`config.mk`:
```
export PLATFORM = ihp-sg13g2
export DESIGN_NAME = regfile_write_arbiter
export DESIGN_NICKNAME = d
export VERILOG_FILES = /design/src/rtl/regfile_pkg.sv /design/src/rtl/regfile_write_arbiter.sv
export SDC_FILE = /design/constraint.sdc
export NUM_CORES = 1
export LEC_CHECK = 0
export ABC_AREA = 0
export BUFFER_PORTS_ARGS = -buffer_cell sg13g2_buf_2
export CELL_PAD_IN_SITES_DETAIL_PLACEMENT = 2
export CELL_PAD_IN_SITES_GLOBAL_PLACEMENT = 2
export CORE_MARGIN = 20
export CORE_UTILIZATION = 30
export CTS_CLUSTER_SIZE = 4
export DETAILED_ROUTE_END_ITERATION = 16
export HOLD_SLACK_MARGIN = 0.05
export PLACE_DENSITY = 0.79
export SLEW_MARGIN = 20
export SYNTH_ARGS = -nofsm -noshare
export SYNTH_HDL_FRONTEND = slang
export SYNTH_SLANG_ARGS = --single-unit
export TNS_END_PERCENT = 20
```
`constraint.sdc`:
```
create_clock -name clk -period 1.15 [get_ports clk]
set_clock_uncertainty 0.05 [all_clocks]
set_input_delay 0.1725 -clock clk [delete_from_list [all_inputs] [get_ports clk]]
set_output_delay 0.1725 -clock clk [all_outputs]
set_load 0.05 [all_outputs]
```
`src/rtl/regfile_pkg.sv`:
```
// Shared register-file types and constants: widths, state and source encodings.
package regfile_pkg;

  localparam int unsigned ADDR_W   = 5;
  localparam int unsigned DATA_W   = 32;
  localparam int unsigned REG_ZERO = 0;

  // Write sequencer states
  typedef enum logic [1:0] {
    ST_IDLE   = 2'd0,
    ST_SETUP  = 2'd1,
    ST_STROBE = 2'd2
  } state_e;

  // Origin of the held write
  typedef enum logic {
    SRC_WB  = 1'b0,
    SRC_SYS = 1'b1
  } src_e;

endpackage

```
`src/rtl/regfile_write_arbiter.sv`:
```
// Shares the Register_Group write port between pipeline writeback (primary)
// and the syscall/loader unit. Each write is held for one setup cycle with
// address/data stable, then strobed for one cycle. Writes to register 0 are
// sequenced but never strobed.
module regfile_write_arbiter
  import regfile_pkg::state_e, regfile_pkg::ST_IDLE, regfile_pkg::ST_SETUP,
         regfile_pkg::ST_STROBE, regfile_pkg::SRC_WB, regfile_pkg::SRC_SYS,
         regfile_pkg::REG_ZERO;
#(
  parameter int unsigned ADDR_W       = regfile_pkg::ADDR_W,
  parameter int unsigned DATA_W       = regfile_pkg::DATA_W,
  parameter int unsigned STARVE_LIMIT = 4
) (
  input  logic              clk,
  input  logic              rst,
  input  logic              wb_valid,
  output logic              wb_ready,
  input  logic [ADDR_W-1:0] wb_addr,
  input  logic [DATA_W-1:0] wb_data,
  input  logic              sys_valid,
  output logic              sys_ready,
  input  logic [ADDR_W-1:0] sys_addr,
  input  logic [DATA_W-1:0] sys_data,
  output logic              rf_write,
  output logic [ADDR_W-1:0] rf_address,
  output logic [DATA_W-1:0] rf_data_in,
  output logic              busy,
  output logic              pend_valid,
  output logic [ADDR_W-1:0] pend_addr,
  output logic              grant_src
);

  localparam int unsigned CNT_W = $clog2(STARVE_LIMIT + 2);

  state_e           r_state;
  logic [CNT_W-1:0] r_starve_cnt;

  logic w_can_acc;
  logic w_force;
  logic w_wb_acc;
  logic w_sys_acc;
  logic w_addr_nz;

  // Arbitration: wb has priority unless sys has been starved long enough
  always_comb begin
    w_can_acc = (r_state == ST_IDLE) || (r_state == ST_STROBE);
    w_force   = (r_starve_cnt >= CNT_W'(STARVE_LIMIT));
    sys_ready = w_can_acc && !rst && (!wb_valid || w_force);
    wb_ready  = w_can_acc && !rst && !(w_force && sys_valid);
    w_wb_acc  = wb_valid && wb_ready;
    w_sys_acc = sys_valid && sys_ready;
    w_addr_nz = (rf_address != ADDR_W'(REG_ZERO));
  end

  // Status views of the held write for hazard/stall logic
  assign busy       = (r_state != ST_IDLE);
  assign pend_valid = busy && w_addr_nz;
  assign pend_addr  = rf_address;

  // Sequencer, held write registers and starvation counter
  always_ff @(posedge clk) begin
    if (rst) begin
      r_state      <= ST_IDLE;
      r_starve_cnt <= '0;
      rf_write     <= 1'b0;
      rf_address   <= '0;
      rf_data_in   <= '0;
      grant_src    <= SRC_WB;
    end else begin
      if (w_sys_acc || !sys_valid) begin
        r_starve_cnt <= '0;
      end else if (w_wb_acc && !w_force) begin
        r_starve_cnt <= r_starve_cnt + CNT_W'(1);
      end

      case (r_state)
        ST_SETUP: begin
          r_state  <= ST_STROBE;
          rf_write <= w_addr_nz;
        end
        default: begin
          rf_write <= 1'b0;
          if (w_wb_acc) begin
            r_state    <= ST_SETUP;
            rf_address <= wb_addr;
            rf_data_in <= wb_data;
            grant_src  <= SRC_WB;
          end else if (w_sys_acc) begin
            r_state    <= ST_SETUP;
            rf_address <= sys_addr;
            rf_data_in <= sys_data;
            grant_src  <= SRC_SYS;
          end else begin
            r_state <= ST_IDLE;
          end
        end
      endcase
    end
  end

endmodule

```
==> results of run 1 <==
-- power breakdown --
group	total [W]	switching (W)	internal [W]
Combinational	0.00101	0.000635	0.000374
Clock	0.000670	0.000371	0.000299
Sequential	0.00234	0.0000695	0.00227
-- sequential cells by signal, indices dropped and copies added (netlist names) --
| name | count |
|---|---|
| grant_src | 1 |
| pend_addr | 5 |
| r_starve_cnt | 3 |
| r_state | 2 |
| rf_data_in | 32 |
| rf_write | 1 |
-- synth_stat cells --
| master | instances | area share, % |
|---|---|---|
| nor2b_2 | 1 | 0.26 |
| o21ai_1 | 37 | 6.9 |
| nor3_1 | 3 | 0.56 |
| nand3b_1 | 1 | 0.26 |
| a221oi_1 | 37 | 11 |
| nor2b_1 | 3 | 0.56 |
| or2_1 | 2 | 0.37 |
| nor2_1 | 3 | 0.45 |
| inv_1 | 5 | 0.56 |
| dfrbpq_1 | 44 | 44 |
| buf_4 | 6 | 1.8 |
| tiehi | 1 | 0.15 |
| and2_1 | 38 | 7.1 |
| buf_8 | 4 | 1.9 |
| buf_2 | 16 | 3.0 |
| a21oi_1 | 5 | 0.94 |
| nand2_1 | 5 | 0.75 |
| a22oi_1 | 38 | 8.5 |
| inv_2 | 1 | 0.15 |
| nand2b_1 | 38 | 7.1 |
| nor4_1 | 1 | 0.22 |
| buf_1 | 16 | 2.4 |
| nand4_1 | 2 | 0.45 |
-- final timing paths --
| kind | end | slack, ns | cells after the start |
|---|---|---|---|
| max | pend_valid | 0.03 | 4 |
| min | rf_data_in[26] | 0.06 | 3 |
| max reg2reg | rf_data_in[8] | 0.13 | 5 |
| min reg2reg | r_state[1] | 0.22 | 1 |
-- layout by cell type, fill, tap and decap left out, drive strengths merged --
cell	count
nand3b	1
a221oi	37
dfrbpq	44
nand4	2
nor4	1
a22oi	38
and2	38
o21ai	37
a21oi	5
tiehi	44
nor3	3
nor2	3
nand2b	38
inv	10
nor2b	4
buf	205
or2	2
nand2	5
dlygate4sd3	6
-- metal layers --
| layer | vias up | track usage [%] | share of wire, % |
|---|---|---|---|
| Metal2 | 1318 | 18.03 | 54 |
| Metal1 | 1547 | - | - |
| Metal3 | 24 | 12.03 | 46 |
| Metal5 | - | 0 | 0 |
| Metal4 | 0 | 0.06393 | 0.72 |
-- worst reg2reg max path, stage delays in order (launching register included) --
cell	delay [ns]
dfrbpq_1	0.23
nand2_1	0.10
buf_1	0.14
buf_2	0.14
a221oi_1	0.15
a22oi_1	0.08
-- timing repair --
item / 4_1_cts / 5_1_grt
gates resized for setup: 12 / 5
setup endpoints to repair: 3 / 3
hold buffers: 0 / 6
pin swaps: 1 / 2
endpoints found under the hold margin: 0 / 6
setup buffers: 1 / 4
-- through the flow --
stage / total power (W) / util [%]
2_1_floorplan: 0.002961 / -
3_3_place_gp: 0.003305 / 42.18
3_5_place_dp: 0.003329 / 42.18
4_1_cts: 0.004028 / 43.62
5_1_grt: 0.004185 / 44.58
6_report: 0.004014 / 44.58
-- layout make-up --
type,instances,area (µm²)
clock buffers,9,130.6
multi-input cells,214,2239
clock inverters,4,21.77
flip-flops and latches,44,2165
inverters,6,34.47
tie cells,44,319.3
repair buffers,202,1923
fillers,1056,8495
-- cells by family (layout without fill, tap and decap cells) --
logic type | count (synthesis) | in the layout | share of synthesized area [%]
compound gates | 117 | 117 | 27.44
buf+inv | 48 | 221 | 9.842
flops | 44 | 44 | 44.46
other cells | 1 | 44 | 0.1497
simple gates | 97 | 97 | 18.11
==> metrics.md, run 1 <==
| Metric | Value |
|---|---|
| Status | `finished clean` |
| Hold Crit Class | `primary input to flip-flop` |
| HPWL after detailed placement | `12,980 µm` |
| Synth Instances | `slightly above 300` |
| CP bufs+invs | `1` |
| Top fanout value on the critical path | `3` |
| Placeable Area | `15,330 µm²` |
| Setup Crit Path Kind | `flip-flop to primary output` |
| Gpl congestion | `0.5654` |
| Worst skew pair latency | `0.23 ns` |
| Clock-pin slew of the registers on the worst-case setup and hold paths | `0.05 ns` |
| # diodes | `0` |
| Total CTS buffers | `9` |
| Post-route ant nets | `0` |
| Ratio of cells with drive above 1 in the final layout | `32.12%` |
| Port bufs | `about 130` |
| DR iter-0 viols | `127` |
| WP data arrival | `0.90 ns` |
| Maximum VDD drop | `6.890 mV` |
| Nets@finish | `about 600` |
| TritonCTS clock tree | `built` |
| Ys Warns | `1` |
| Period utilization | `between 90% and 100%` |
| RSZ-0062 raised after global routing | `true` |
| Metal3 WL post-DR | `roughly 7000 µm` |
| Type of destination of the critical path | `primary output` |
| Worst setup margin | `between 0.03 and 0.04 ns` |
| Die height | `about 170 µm` |
| Area growth syn-to-layout | `40.89%` |
| Final Hold Viols | `0` |
| CTS H-tree depth | `3` |
| Tap cells | `0` |
| DP Worst Slack | `0.06148 ns` |
| Pins over their fanout limit | `0` |
| Final wirelength | `about 16,000 µm` |
| Yosys reg bits | `44` |
| Fin cells | `523` |
| Slew Limit Fails | `0` |
| Clock Sink Count | `44` |
| Avg Vias per Cell | `5.524` |
| CP top delay family | `simple AND/OR/NAND/NOR gates` |
| Die Wd | `167.1 µm` |
| Num ports | `126` |
| Worst R2R Start | `r_starve_cnt[2]` |
| Dpl cell area | `6465 µm²` |
| Die area | `27,940 µm²` |
| Fin crit period | `1.118 ns` |
| Distinct cells, synth | `23` |
| Gr ovfl total | `0` |
| Post-route cell area | `6833 µm²` |
| Leakage | `approximately 560 nW` |
| Maximum clock rate | `0.8941 GHz` |
| 1st-pass router iterations | `4` |
| Mean Syn Cell Area | `15.80 µm²` |
| Initial antenna violation count | `0` |
| First-pass GRT wire length | `~23,000 µm` |
| Fin Hold WS | `0.06215 ns` |
| Placed cell count | `between 400 and 500` |
| Pin count of the biggest net entering global routing | `9` |
| PD cells | `587.5 nW/µm²` |
| WL per Instance | `30.09 µm` |
| Max Cap Viol | `0` |
| Cell area after synthesis | `~4800 µm²` |
| Setup crit start | `pend_addr[1]` |
| Setup TNS | `0 ns` |
| Worst-Margin Slew | `about 0.18 ns` |
| Clk root buf | `buf_4` |
| Initial Util | `31.64%` |
| Metal4 wire len | `113 µm` |
| Worst slew margin | `92.64%` |
| CP startpoint kind | `flip-flop` |
| Worst Hold Launch | `sys_data[26]` |
| # rows | `32` |
| Slowest CP cell | `dfrbpq_2` |
| Seq/Total Area, Yosys | `between 40 and 50%` |
| Crit path largest cell delay | `about 0.2 ns` |
| Worst-path cell chain | `nor4_2 -> nor2b_2 -> a21oi_2 -> buf_8` |
| Final Setup Violations | `0` |
| DRT Metal2 WL | `between 8000 and 9000 µm` |
| WP data required | `0.93 ns` |
| Vias in the first global route | `3,227` |
| Clock buffer depth | `2` |
| # DRC | `0` |
| Vias | `2,889` |
| Gr usage total | `7.360%` |
Power figures use the tool's default switching activity.
==> run 2: changes to the inputs <==
CELL_PAD_IN_SITES_DETAIL_PLACEMENT = unset   (was 2)
CELL_PAD_IN_SITES_GLOBAL_PLACEMENT = unset   (was 2)
CORE_UTILIZATION = 50   (was 30)
PLACE_DENSITY = 0.8   (was 0.79)
clock period = 1.1 ns   (was 1.15 ns; I/O delays follow)
==> metrics.md, run 2 (synthesis gave the netlist of run 1 again) <==
| Metric | Value |
|---|---|
| Worst slew margin | `93.16% (was 92.64%)` |
| Vias | `2,994 (was 2,889)` |
| Most frequent cells in the layout | `buf_2, buf_1, tiehi (unchanged)` |
| Top fanout value on the critical path | `4 (was 3)` |
| Hold Crit Class | `primary input to flip-flop (unchanged)` |
| WP data arrival | `0.87 ns (was 0.90 ns)` |
| Clock-pin slew of the registers on the worst-case setup and hold paths | `0.05 ns (about the same)` |
| CP startpoint kind | `flip-flop (unchanged)` |
| Maximum clock rate | `0.9242 GHz` |
| Worst skew pair latency | `0.22 ns (was 0.23 ns)` |
| Max FFs per register | `32 (unchanged)` |
| WP data required | `0.88 ns (was 0.93 ns)` |
| # DRC | `0 (unchanged)` |
| Fin Hold WS | `0.06407 ns (was 0.06215 ns)` |
| CTS H-tree depth | `3 (unchanged)` |
| Reg area | `2161 µm² (was 2165 µm²)` |
| Tap cells | `0 (unchanged)` |
| Final wirelength | `13,380 µm (was 15,740 µm)` |
| Period utilization | `98.36%` |
| # rows | `25 (was 32)` |
| Clk root buf | `buf_4 (unchanged)` |
| Worst-Margin Slew | `0.1716 ns (was 0.1846 ns)` |
| PD cells | `613.7 nW/µm² (was 587.5 nW/µm²)` |
| Setup TNS | `0 ns (unchanged)` |
| Slew Limit Fails | `0 (unchanged)` |
| Status | `finished clean (unchanged)` |
| Die Wd | `138.5 µm (was 167.1 µm)` |
| Ratio of cells with drive above 1 in the final layout | `31.66% (was 32.12%)` |
| Gr ovfl total | `0 (unchanged)` |
| Num ports | `126 (unchanged)` |
| Placeable Area | `9253 µm² (was 15,330 µm²)` |
| CP top delay family | `simple AND/OR/NAND/NOR gates (unchanged)` |
| HPWL after detailed placement | `10,940 µm (was 12,980 µm)` |
| Total power | `0.004144 W (was 0.004014 W)` |
| Clock buffer depth | `2 (unchanged)` |
| Die area | `19,180 µm² (was 27,940 µm²)` |
| Maximum VDD drop | `5.343 mV (was 6.890 mV)` |
| Fin crit period | `1.082 ns` |
| Type of destination of the critical path | `primary output (unchanged)` |
| Worst-path cell chain | `nor4_2 -> nor2b_2 -> a21oi_2 -> buf_8 (unchanged)` |
| Final core occ | `72.98% (was 44.58%)` |
| First-pass GRT wire length | `19,690 µm (was 23,160 µm)` |
| Clock Sink Count | `44 (unchanged)` |
| Max Cap Viol | `0 (unchanged)` |
| Avg Vias per Cell | `5.780 (was 5.524)` |
| Gr usage total | `9.098% (was 7.360%)` |
| # diodes | `0 (unchanged)` |
| Crit path largest cell delay | `0.20 ns (about the same)` |
| Initial Util | `52.41% (was 31.64%)` |
| WL per Instance | `25.83 µm (was 30.09 µm)` |
| Initial antenna violation count | `0 (unchanged)` |
| DR iter-0 viols | `210 (was 127)` |
| TritonCTS clock tree | `built (unchanged)` |
| Vias in the first global route | `2,980 (was 3,227)` |
| Pins over their fanout limit | `0 (unchanged)` |
| CP bufs+invs | `1 (unchanged)` |
| Final Setup Violations | `0 (unchanged)` |
| Port bufs | `125 (unchanged)` |
| Gpl congestion | `0.5699 (was 0.5654)` |
| Area of the multi-input gates | `2239 µm² (unchanged)` |
| Fillers | `464 (was 1,056)` |
| RSZ-0062 raised after global routing | `true (unchanged)` |
| Slowest CP cell | `dfrbpq_2 (unchanged)` |
| Pin count of the biggest net entering global routing | `9 (unchanged)` |
| Final Hold Viols | `0 (unchanged)` |
| Post-route ant nets | `0 (unchanged)` |
| 1st-pass router iterations | `4 (unchanged)` |
| Total CTS buffers | `9 (unchanged)` |
| Commonest non-fill, non-tap cell in the layout | `buf_2 (unchanged)` |
| Area growth syn-to-layout | `39.24% (was 40.89%)` |
| Leakage | `198.6 nW (was 555.4 nW)` |
| Setup Crit Path Kind | `flip-flop to primary output (unchanged)` |
| Largest Register | `rf_data_in (unchanged)` |
| Nets@finish | `594 (was 599)` |
| Die height | `138.5 µm (was 167.1 µm)` |
run 2: cell count changes in the layout (fill, tap and decap cells not counted), sizes merged:
cell and delta:
buf -2, dlygate4sd3 -3
run 2: final cells by class:
type	instances	share of cell area, %
Clock buffer	9	1.934
Clock inverter	4	0.3224
Inverter	6	0.5373
Multi-Input combinational cell	214	33.15
Sequential cell	44	32.00
Tie cell	44	4.729
Timing Repair Buffer	197	27.32
run 2: per-stage QoR:
stage	setup WS [ns]	cells	instance area (µm²)
6_report	0.01800	518	6753
5_1_grt	-0.05145	518	6753
2_1_floorplan	0.02687	350	5162
3_5_place_dp	0.04974	499	6436
4_1_cts	-0.01503	513	6672
3_3_place_gp	0.1118	499	6436
run 2: metal layers:
| layer | wire length [µm] | GRT usage [%] | vias to the layer above |
|---|---|---|---|
| Metal1 | - | - | 1536 |
| Metal2 | 6475 | 22.10 | 1370 |
| Metal4 | 550 | 0.1449 | 0 |
| Metal5 | 0 | 0 | - |
| Metal3 | 6356 | 15.01 | 88 |
run 2: final timing paths:
kind / start / depth (start not counted) / slack, ns / endpoint
max: pend_addr[2] / 4 / 0.02 / pend_valid
min: rst / 2 / 0.06 / grant_src
max reg2reg: r_starve_cnt[2] / 5 / 0.10 / rf_data_in[22]
min reg2reg: r_state[1] / 1 / 0.22 / r_state[1]
run 2: timing repair:
action | 4_1_cts | 5_1_grt
setup buffers | 1 | 2
pin swaps | 1 | 1
hold buffers | 0 | 3
hold endpoints to repair | 0 | 3
setup endpoints to repair | 3 | 4
resized for setup | 15 | 5
run 2: where the power goes:
group	switching, W	internal [W]	total (W)
Clock	0.000362	0.000312	0.000674
Sequential	0.0000698	0.00237	0.00244
Combinational	0.000652	0.000381	0.00103
